[src/rtl/bcd2b_pkg.sv]
// ----------------------------------------------------------------------------
// bcd2b_pkg : shared state encoding, default sizes and digit-check helper
// Rev 1.0
// ----------------------------------------------------------------------------
`default_nettype none

package bcd2b_pkg;

   typedef enum logic [0:0] {
      IDLE    = 1'b0,
      CONVERT = 1'b1
   } state_e;

   localparam int c_NDIG_DEF = 4;
   localparam int c_BW_DEF   = 14;

   function automatic logic digit_bad(input logic [3:0] d);
      return (d > 4'd9);
   endfunction

endpackage

`default_nettype wire

[src/rtl/bcd2b_bcd_adj.sv]
// ----------------------------------------------------------------------------
// bcd_adj : reverse double-dabble digit correction (subtract 3 when >= 8)
// Rev 1.0
// ----------------------------------------------------------------------------
`default_nettype none

module bcd_adj (
   input  logic [3:0] in_i,
   output logic [3:0] out_o
);

   assign out_o = in_i[3] ? (in_i - 4'd3) : in_i;

endmodule

`default_nettype wire

[src/rtl/bcd2b.sv]
// ----------------------------------------------------------------------------
// bcd2b : sequential BCD-to-binary converter, one result bit per clock
// Rev 1.0
// ----------------------------------------------------------------------------
`default_nettype none

module bcd2b
   import bcd2b_pkg::*;
#(
   parameter int NDIG = c_NDIG_DEF,
   parameter int BW   = c_BW_DEF
) (
   input  logic          clk,
   input  logic          reset,
   input  logic          start,
   input  logic [3:0]    bcd3,
   input  logic [3:0]    bcd2,
   input  logic [3:0]    bcd1,
   input  logic [3:0]    bcd0,
   output logic [BW-1:0] bin,
   output logic          busy,
   output logic          done,
   output logic          err
);

   localparam int DW = 4 * NDIG;
   localparam int CW = $clog2(BW + 1);
   localparam logic [CW-1:0] c_CNT_LAST = CW'(BW);

   state_e          state_q, state_d;
   logic [CW-1:0]   cnt_q,   cnt_d;
   logic [DW-1:0]   dig_q,   dig_d;
   logic [BW-1:0]   shd_q,   shd_d;
   logic [BW-1:0]   bin_q,   bin_d;
   logic            done_q,  done_d;
   logic            err_q,   err_d;

   logic [3:0]      w_port_dig [4];
   logic [DW-1:0]   w_load;
   logic [NDIG-1:0] w_bad;
   logic            w_any_bad;
   logic [DW-1:0]   w_shift;
   logic [DW-1:0]   w_adj;
   logic [BW-1:0]   w_shd_next;
   logic [CW-1:0]   w_cnt_inc;

   assign w_port_dig[0] = bcd0;
   assign w_port_dig[1] = bcd1;
   assign w_port_dig[2] = bcd2;
   assign w_port_dig[3] = bcd3;

   // Digits beyond the four physical ports load as zero.
   for (genvar i = 0; i < NDIG; i++) begin : g_load
      if (i < 4) begin : g_port
         assign w_load[4*i +: 4] = w_port_dig[i];
         assign w_bad[i]         = digit_bad(w_port_dig[i]);
      end else begin : g_pad
         assign w_load[4*i +: 4] = 4'd0;
         assign w_bad[i]         = 1'b0;
      end
   end

   assign w_any_bad  = |w_bad;
   assign w_shift    = dig_q >> 1;
   assign w_shd_next = {dig_q[0], shd_q[BW-1:1]};
   assign w_cnt_inc  = cnt_q + 1'b1;

   for (genvar i = 0; i < NDIG; i++) begin : g_adj
      bcd_adj u_adj (
         .in_i  (w_shift[4*i +: 4]),
         .out_o (w_adj[4*i +: 4])
      );
   end

   always_comb begin
      state_d = state_q;
      cnt_d   = cnt_q;
      dig_d   = dig_q;
      shd_d   = shd_q;
      bin_d   = bin_q;
      err_d   = err_q;
      done_d  = 1'b0;
      case (state_q)
         IDLE: begin
            if (start) begin
               if (w_any_bad) begin
                  err_d  = 1'b1;
                  bin_d  = '0;
                  done_d = 1'b1;
               end else begin
                  dig_d   = w_load;
                  shd_d   = '0;
                  cnt_d   = '0;
                  err_d   = 1'b0;
                  state_d = CONVERT;
               end
            end
         end
         CONVERT: begin
            dig_d = w_adj;
            shd_d = w_shd_next;
            cnt_d = w_cnt_inc;
            if (w_cnt_inc == c_CNT_LAST) begin
               state_d = IDLE;
               bin_d   = w_shd_next;
               done_d  = 1'b1;
            end
         end
         default: state_d = IDLE;
      endcase
   end

   always_ff @(posedge clk or negedge reset) begin
      if (!reset) begin
         state_q <= IDLE;
         cnt_q   <= '0;
         dig_q   <= '0;
         shd_q   <= '0;
         bin_q   <= '0;
         done_q  <= 1'b0;
         err_q   <= 1'b0;
      end else begin
         state_q <= state_d;
         cnt_q   <= cnt_d;
         dig_q   <= dig_d;
         shd_q   <= shd_d;
         bin_q   <= bin_d;
         done_q  <= done_d;
         err_q   <= err_d;
      end
   end

   assign bin  = bin_q;
   assign busy = (state_q == CONVERT);
   assign done = done_q;
   assign err  = err_q;

endmodule

`default_nettype wire

[config.mk]
export PLATFORM = ihp-sg13g2
export DESIGN_NAME = bcd2b
export DESIGN_NICKNAME = d
export VERILOG_FILES = /design/src/rtl/bcd2b_pkg.sv /design/src/rtl/bcd2b_bcd_adj.sv /design/src/rtl/bcd2b.sv
export SDC_FILE = /design/constraint.sdc
export NUM_CORES = 1
export LEC_CHECK = 0
export BUFFER_PORTS_ARGS = -buffer_cell sg13g2_buf_2
export CORE_ASPECT_RATIO = 2
export CORE_MARGIN = 18
export CORE_UTILIZATION = 40
export DETAILED_ROUTE_END_ITERATION = 8
export GPL_ROUTABILITY_DRIVEN = 1
export SLEW_MARGIN = 10
export SYNTH_ARGS = -nofsm -noshare
export SYNTH_HDL_FRONTEND = slang
export SYNTH_SLANG_ARGS = --single-unit
export TNS_END_PERCENT = 100
[constraint.sdc]
create_clock -name clk -period 0.9 [get_ports clk]
set_input_delay 0.09 -clock clk [delete_from_list [all_inputs] [get_ports clk]]
set_output_delay 0.09 -clock clk [all_outputs]
set_load 0.02 [all_outputs]
==> flow_summary.json, run 1 <==
{
  "outcome": "complete, but fails checks",
  "violations": "negative setup slack",
  "antenna_cells": 0,
  "slew_violations": 0,
  "post_synth.cell_area_avg_um2": 16.4,
  "crit_end": "bin[1]",
  "synthCells": 265,
  "wl_per_cell_um": 21.5,
  "antenna_found_initial": 0,
  "end_kind": "flip-flop",
  "yosys_warnings": 1,
  "worst_slew_pin_slew_ns": 0.235,
  "grt.overflow.total": 0,
  "drcViolationCount": 0,
  "grt_pass1_wl_mm": 13.0,
  "dpl_cell_area_um2": 5020,
  "seq_area_frac_synth": 0.564,
  "clock.fmax_mhz": 1070,
  "numPortBuffers": 35,
  "die_w_um": 110,
  "reg2reg_from": "busy",
  "worst_slew_margin_rel": 0.906,
  "syn_area_um2": 4340,
  "reg2regPathDepth": 6,
  "tritoncts": "done",
  "p_per_area_nw_per_um2": 1540,
  "io_pins": 36,
  "post-route-period-util": 1.04,
  "clockBufferDepth": 2,
  "vias": 2034,
  "fin_worst_skew_ns": 0.00401,
  "synth.distinct_cells": 25,
  "cts-root-buf": "buf_8",
  "gp_congestion": 0.489,
  "drtAntennaViolNets": 0,
  "cp_max_fo": 7,
  "ys.flop_type": "dfrbpq_1",
  "fp-row-count": 38,
  "p_total_mw": 8.43,
  "power_leakage_nw": 347,
  "cts_sinks": 50,
  "drv_fanout": 0,
  "critPathKind": "in -> reg",
  "min-delay-start": "bcd3[3]",
  "layout_common_cells": "o21ai_1 (49), dfrbpq_1 (49), inv_1 (48)",
  "critPathRequiredTime_ns": 0.94,
  "avgViaCountPerCell": 5.56,
  "core_um2": 10500,
  "hold_viol": 0,
  "synthToLayoutAreaGrowth_pct": 25.9,
  "rsz0062_at_grt": "true",
  "firstDrtPassIters": 4,
  "numCtsBuffers": 9,
  "r2r_end": "bin[1]",
  "timing.max_cap.violations": 0,
  "clock_latency_ns": 0.17,
  "crit_start": "bcd3[2]",
  "hold_class": "in -> reg",
  "drive_gt1_frac": 0.210,
  "fin_nets": 380,
  "first_global_vias": 2080,
  "grt.total_usage": 0.0589,
  "grt_max_degree": 9,
  "first_iter_violations": 103,
  "final_util": 0.518,
  "finalCriticalPeriod_ns": 0.932,
  "worst_slack_ns": -0.0319,
  "r2r_setup_slack_ns": 0.02,
  "arrival_ns": 0.97,
  "die_y_um": 183,
  "ir_drop_v": 0.0222,
  "ys_ff_latch": 50,
  "stdcell_area_um2": 5470,
  "taps": 0,
  "die_area_um2": 20100,
  "htree_num_levels": 3,
  "wirelength_mm": 7.88,
  "path_clk_slew_ns": 0.03,
  "initial_utilization": 0.412,
  "start_kind": "input port",
  "syn_nets": 284,
  "dp_hpwl_mm": 6.17,
  "setup_viol": 3
}
-- metrics by stage --
stage / worst slack, ns / hold WS [ns] / TNS (ns) / instances
floorplan: -0.115 / 0.187 / -1.75 / 265
global placement: -0.254 / 0.273 / -10.47 / 343
detailed placement: -0.283 / 0.275 / -10.61 / 343
CTS: -0.0195 / 0.150 / -0.0532 / 365
global route: -0.0548 / 0.163 / -0.502 / 366
finish: -0.0319 / 0.157 / -0.0358 / 366
-- timing repair --
action,in CTS,in global routing
setup endpoints to repair,42,41
setup buffers,6,1
pin swaps,8,10
gates resized for setup,9,11
hold buffers,0,0
endpoints found under the hold margin,0,0
-- flip-flops by register name, indices dropped and copies added (netlist names) --
register,flops
busy,1
cnt_q,4
err,1
bin,14
dig_q,16
shd_q,13
done,1
-- kinds of logic (layout without fill, tap and decap cells) --
family | count (synthesis) | count (layout) | synth area share
flops | 50 | 50 | 0.564
simple gates | 76 | 76 | 0.144
buf+inv | 56 | 157 | 0.0961
compound gates | 73 | 73 | 0.163
xor+xnor | 10 | 10 | 0.0334
-- how the worst min path moves through the flow --
stage / cells past startpoint / endpoint
2_1_floorplan: 0 / bin[0]
3_3_place_gp: 2 / bin[0]
3_5_place_dp: 2 / bin[0]
4_1_cts: 4 / dig_q[15]
5_1_grt: 4 / dig_q[3]
6_report: 4 / dig_q[15]
-- critical path, stage by stage --
cell and delay [ns]:
buf_2 0.06, o21ai_1 0.09, buf_2 0.10, nand4_1 0.10, buf_2 0.11, buf_8 0.08
a21o_2 0.15, buf_8 0.09, o21ai_1 0.10
-- metal layers --
layer   global-route usage  wire length (um)  share of wire  up-vias
Metal2               0.173              4550           0.58      866
Metal4             0.00409               476          0.060        4
Metal5                   0                11         0.0014        -
Metal3              0.0729              2850           0.36       69
Metal1                   -                 -              -     1095
-- where the power goes --
part	switching (mW)	internal (mW)
registers	0.405	4.30
clock network	0.552	0.768
logic	1.25	1.15
total	2.21	6.22
-- cell type report --
class / instances / area, um2
Fill cell: 623 / 5080
Sequential cell: 50 / 2450
Multi-Input combinational cell: 159 / 1490
Timing Repair Buffer: 98 / 1040
Inverter: 43 / 236
Clock buffer: 10 / 220
Clock inverter: 6 / 32.7
-- cells in the mapped netlist, types with 2 or more instances --
master | n | area (um2)
a21o_1 | 5 | 63.5
nand3_1 | 8 | 72.6
nor2b_1 | 4 | 36.3
and2_1 | 7 | 63.5
xnor2_1 | 5 | 72.6
buf_4 | 2 | 29.0
xor2_1 | 5 | 72.6
nand2_1 | 44 | 319
dfrbpq_1 | 50 | 2450
buf_1 | 7 | 50.8
a22oi_1 | 6 | 65.1
a221oi_1 | 3 | 43.5
buf_8 | 2 | 47.2
and3_1 | 3 | 38.1
nor2_1 | 6 | 43.5
o21ai_1 | 49 | 445
inv_1 | 42 | 229
a21oi_1 | 10 | 90.7
No activity file was read; power rests on OpenSTA's default activity.
==> run 2: changes to the inputs <==
--- a/config.mk
+++ b/config.mk
@@ -11,6 +11,7 @@
 export CORE_UTILIZATION = 40
 export DETAILED_ROUTE_END_ITERATION = 8
 export GPL_ROUTABILITY_DRIVEN = 1
+export PLACE_DENSITY_LB_ADDON = 0.2
 export SLEW_MARGIN = 10
 export SYNTH_ARGS = -nofsm -noshare
 export SYNTH_HDL_FRONTEND = slang
==> constraint.sdc (replaced) <==
create_clock -name clk -period 0.83 [get_ports clk]
set_input_delay 0.083 -clock clk [delete_from_list [all_inputs] [get_ports clk]]
set_output_delay 0.083 -clock clk [all_outputs]
set_load 0.02 [all_outputs]
==> flow_summary.json, run 2 (synthesized netlist as in run 1, its figures left out) <==
{
  "die_area_um2": 20100,
  "avgViaCountPerCell": 5.42,
  "taps": 0,
  "wl_per_cell_um": 22.4,
  "core_um2": 10500,
  "p_per_area_nw_per_um2": 1650,
  "reg2regPathDepth": 6,
  "final_common_cell": "buf_2",
  "setup_tns_ns": -3.81,
  "path_cells": "buf_1 -> nor2b_2 -> buf_2 -> a21o_2 -> buf_4 -> o21ai_1",
  "slew_violations": 0,
  "end_kind": "flip-flop",
  "post-route-period-util": 1.16,
  "p_total_mw": 9.46,
  "first_iter_violations": 117,
  "first_global_vias": 2060,
  "antenna_found_initial": 0,
  "die_w_um": 110,
  "io_pins": 36,
  "drtAntennaViolNets": 0,
  "initial_utilization": 0.412,
  "wirelength_mm": 8.37,
  "reg2reg_from": "busy",
  "drcViolationCount": 0,
  "holdPathEnd": "dig_q[11]",
  "numPortBuffers": 35,
  "stdcell_area_um2": 5750,
  "critPathRequiredTime_ns": 0.88,
  "path_clk_slew_ns": 0.03,
  "rsz0062_at_grt": "true",
  "grt_max_degree": 9,
  "hold_depth": 4,
  "worst_slew_pin_slew_ns": 0.174,
  "hold_class": "in -> reg",
  "grt_pass1_wl_mm": 13.2,
  "dpl_cell_area_um2": 5040,
  "crit_slowest_cell": "dfrbpq_2",
  "nFillCells": 643,
  "worst_slack_ns": -0.131,
  "vias": 2028,
  "clock_latency_ns": 0.17,
  "synthToLayoutAreaGrowth_pct": 32.4,
  "fp-row-count": 38,
  "hold_viol": 0,
  "dp_hpwl_mm": 6.35,
  "tritoncts": "done",
  "antenna_cells": 0,
  "cp_top_family": "buffers and inverters",
  "cts_hold_buf": 0,
  "setup_viol": 50,
  "drv_fanout": 0,
  "r2r_setup_slack_ns": -0.13,
  "outcome": "complete, but fails checks",
  "clockBufferDepth": 2,
  "largest_register_ffs": 16,
  "cts_sinks": 50,
  "worst_slew_margin_rel": 0.930,
  "firstDrtPassIters": 4,
  "start_kind": "flip-flop",
  "layout_common_cells": "buf_2 (50), o21ai_1 (49), dfrbpq_1 (49)",
  "cp_max_fo": 6,
  "max_stage_delay_ns": 0.20,
  "critPathKind": "reg -> reg",
  "timing.max_cap.violations": 0,
  "ir_drop_v": 0.0120,
  "arrival_ns": 1.02,
  "cts-root-buf": "buf_8",
  "clock.fmax_mhz": 1040,
  "min-delay-start": "bcd2[3]",
  "power_leakage_nw": 330,
  "top_register": "dig_q",
  "path_buf_inv": 3,
  "violations": "negative setup slack",
  "gp_congestion": 0.480,
  "fin_nets": 389,
  "grt.overflow.total": 0,
  "hold_slack_ns": 0.149,
  "numCtsBuffers": 9,
  "grt.total_usage": 0.0610,
  "fin_worst_skew_ns": 0.00419,
  "finalCriticalPeriod_ns": 0.961,
  "htree_num_levels": 3,
  "r2r_end": "bin[1]",
  "die_y_um": 183,
  "post-place-ws_ns": -0.299,
  "drive_gt1_frac": 0.289
}
-- run 2: cell types whose count changed in the layout (fill, tap and decap cells not counted), moves of 4 or more --
cell / previous run / this run
buf_1: 39 / 35
buf_8: 17 / 27
nand2_1: 43 / 29
nand2_2: 1 / 15
buf_2: 45 / 50
-- run 2: report_power, final --
| group | internal, mW | switching (mW) | total, mW |
|---|---|---|---|
| Combinational | 1.47 | 1.47 | 2.94 |
| Sequential | 4.67 | 0.440 | 5.11 |
| Clock | 0.819 | 0.598 | 1.42 |
-- run 2: worst max path at each step --
stage                     cells past startpoint  slack (ns)     from        to
final                                         6       -0.13     busy    bin[1]
after global routing                          6       -0.21     busy    bin[0]
after global placement                        8       -0.25  bcd2[2]  shd_q[3]
after detailed placement                      8       -0.30  bcd2[2]  shd_q[2]
after floorplan                               7       -0.18     busy   bin[10]
after CTS                                     6       -0.08     busy    bin[9]
-- run 2: metrics by stage --
step,util,std cells
2_1_floorplan,-,265
3_3_place_gp,0.478,344
3_5_place_dp,0.478,344
4_1_cts,0.532,368
5_1_grt,0.545,374
6_report,0.545,374
-- run 2: what timing repair did --
item / CTS / global route
pin swaps: 10 / 10
setup buffers: 9 / 9
gates resized for setup: 44 / 19
gates cloned: 0 / 0
endpoints found under the setup margin: 51 / 51
-- run 2: final cells by class --
type	instances	area [um2]	area share
flip-flops and latches	50	2450	0.426
multi-input cells	159	1570	0.272
repair buffers	107	1250	0.218
inverters	43	236	0.0410
clock buffers	9	212	0.0369
clock inverters	6	32.7	0.00568
-- run 2: metal layers --
metal	global-route usage	wire (um)
Metal3	0.0782	3110
Metal2	0.180	5100
Metal4	0	157
Metal5	0	0
-- run 2: worst min-delay path, delay by kind of cell --
kind                   cells  cell delay (ns)
AO/OA/AOI/OAI              1             0.06
buffers and inverters      3             0.15
==> run 3: changes to the inputs <==
--- a/config.mk
+++ b/config.mk
@@ -11,9 +11,9 @@
 export CORE_UTILIZATION = 40
 export DETAILED_ROUTE_END_ITERATION = 8
 export GPL_ROUTABILITY_DRIVEN = 1
-export PLACE_DENSITY_LB_ADDON = 0.2
+export PLACE_DENSITY = 0.72
 export SLEW_MARGIN = 10
 export SYNTH_ARGS = -nofsm -noshare
 export SYNTH_HDL_FRONTEND = slang
 export SYNTH_SLANG_ARGS = --single-unit
-export TNS_END_PERCENT = 100
+export TNS_END_PERCENT = 5
==> flow_summary.json, run 3 (synthesized netlist as in run 1, its figures left out) <==
{
  "outcome": "complete, but fails checks",
  "violations": "negative setup slack",
  "cts_sinks": 50,
  "reg2reg_from": "busy",
  "r2r_setup_slack_ns": -0.06,
  "first_iter_violations": 231,
  "io_pins": 36,
  "cp_top_family": "buffers and inverters",
  "antenna_cells": 0,
  "grt.total_usage": 0.0588,
  "first_global_vias": 2007,
  "wl_per_cell_um": 21.6,
  "grt_max_degree": 9,
  "htree_num_levels": 3,
  "drive_gt1_frac": 0.215,
  "numPortBuffers": 35,
  "setup_viol": 43,
  "wirelength_mm": 7.85,
  "clock_latency_ns": 0.18,
  "rsz0062_at_grt": "true",
  "cp_common_cell": "o21ai_1",
  "hold_viol": 0,
  "initial_utilization": 0.412,
  "worst_slack_ns": -0.0877,
  "fin_worst_skew_ns": 0.00397,
  "core_um2": 10500,
  "wl_metal3_mm": 2.89,
  "dp_hpwl_mm": 6.21,
  "crit_start": "bcd2[1]",
  "min-delay-start": "bcd0[3]",
  "p_per_area_nw_per_um2": 1680,
  "max_stage_delay_ns": 0.20,
  "start_kind": "input port",
  "die_w_um": 110,
  "ir_drop_v": 0.0109,
  "crit_end": "dig_q[9]",
  "top_register": "dig_q",
  "wl_metal2_mm": 4.75,
  "taps": 0,
  "layout_common_cells": "o21ai_1 (49), dfrbpq_1 (49), inv_1 (48)",
  "path_cells": "buf_2 -> o21ai_1 -> nand4_1 -> buf_4 -> o21ai_1 -> buf_2 -> buf_8 -> o21ai_1",
  "clock.fmax_mhz": 1090,
  "drtAntennaViolNets": 0,
  "cp_max_fo": 4,
  "power_leakage_nw": 351,
  "firstDrtPassIters": 4,
  "finalCriticalPeriod_ns": 0.918,
  "fin_nets": 378,
  "avgViaCountPerCell": 5.55,
  "post-route-period-util": 1.11,
  "grt_pass1_wl_mm": 12.9,
  "final_util": 0.511,
  "worst_slew_margin_rel": 0.913,
  "numCtsBuffers": 9,
  "die_area_um2": 20100,
  "reg2regPathDepth": 6,
  "fp-row-count": 38,
  "hold_slack_ns": 0.151,
  "path_clk_slew_ns": 0.03,
  "critPathRequiredTime_ns": 0.89,
  "timing.max_cap.violations": 0,
  "gp_congestion": 0.487,
  "drcViolationCount": 0,
  "r2r_end": "bin[5]",
  "largest_register_ffs": 16,
  "cts-root-buf": "buf_8",
  "tritoncts": "done",
  "wl_metal4_um": 211,
  "crit_slowest_cell": "o21ai_1",
  "die_y_um": 183,
  "cp.depth": 8,
  "worst_slew_pin_slew_ns": 0.217,
  "path_buf_inv": 4,
  "antenna_found_initial": 0,
  "hold_class": "in -> reg",
  "arrival_ns": 0.97,
  "slew_violations": 0,
  "drv_fanout": 0,
  "synthToLayoutAreaGrowth_pct": 24.1,
  "critPathKind": "in -> reg",
  "vias": 2014,
  "clockBufferDepth": 2,
  "end_kind": "flip-flop",
  "grt.overflow.total": 0
}
## run 3: changes by cell type in the layout (fill, tap and decap cells not counted), sizes merged
cell and delta:
buf -11
## run 3: report_power, final
| part | total, mW | internal (mW) | switching (mW) |
|---|---|---|---|
| clock network | 1.41 | 0.819 | 0.588 |
| registers | 5.09 | 4.67 | 0.421 |
| logic | 2.59 | 1.22 | 1.36 |
## run 3: area by class of cell
class	instances	area, um2
fill	625	5160
sequential	50	2450
multi-input combinational	159	1500
timing repair buffer	96	963
inverter	43	236
clock buffer	9	212
clock inverter	6	32.7
## run 3: per-stage QoR
stage	power [mW]	setup TNS [ns]	cells	worst slack, ns	cell area [um2]
after floorplan	6.81	-3.83	265	-0.185	4380
after global placement	7.56	-10.86	345	-0.258	5030
after detailed placement	7.64	-10.60	345	-0.265	5030
after CTS	9.12	-1.72	361	-0.0616	5340
after global routing	9.61	-4.99	363	-0.139	5390
final	9.08	-2.46	363	-0.0877	5390
## run 3: repair_timing
item                       CTS  global route
hold endpoints to repair     0             0
pin swaps                    7             4
setup buffers                1             2
hold buffers                 0             0
setup endpoints to repair   45            49
resized for setup           13             5
## run 3: worst min-delay path, delay by kind of cell
| kind | cells | cell delay, ns |
|---|---|---|
| buf+inv | 3 | 0.15 |
| compound gates | 1 | 0.06 |
## run 3: metal layers
metal	vias to the layer above	part of all wire	track usage
Metal2	900	0.61	0.180
Metal3	30	0.37	0.0704
Metal5	-	0	0
Metal4	0	0.027	0
Metal1	1084	-	-
## run 3: worst min-delay path by stage
stage                    end  cells past startpoint
floorplan             bin[0]                      0
global placement      bin[0]                      2
detailed placement    bin[0]                      2
CTS                 dig_q[3]                      4
global route        dig_q[3]                      4
finish              dig_q[3]                      4
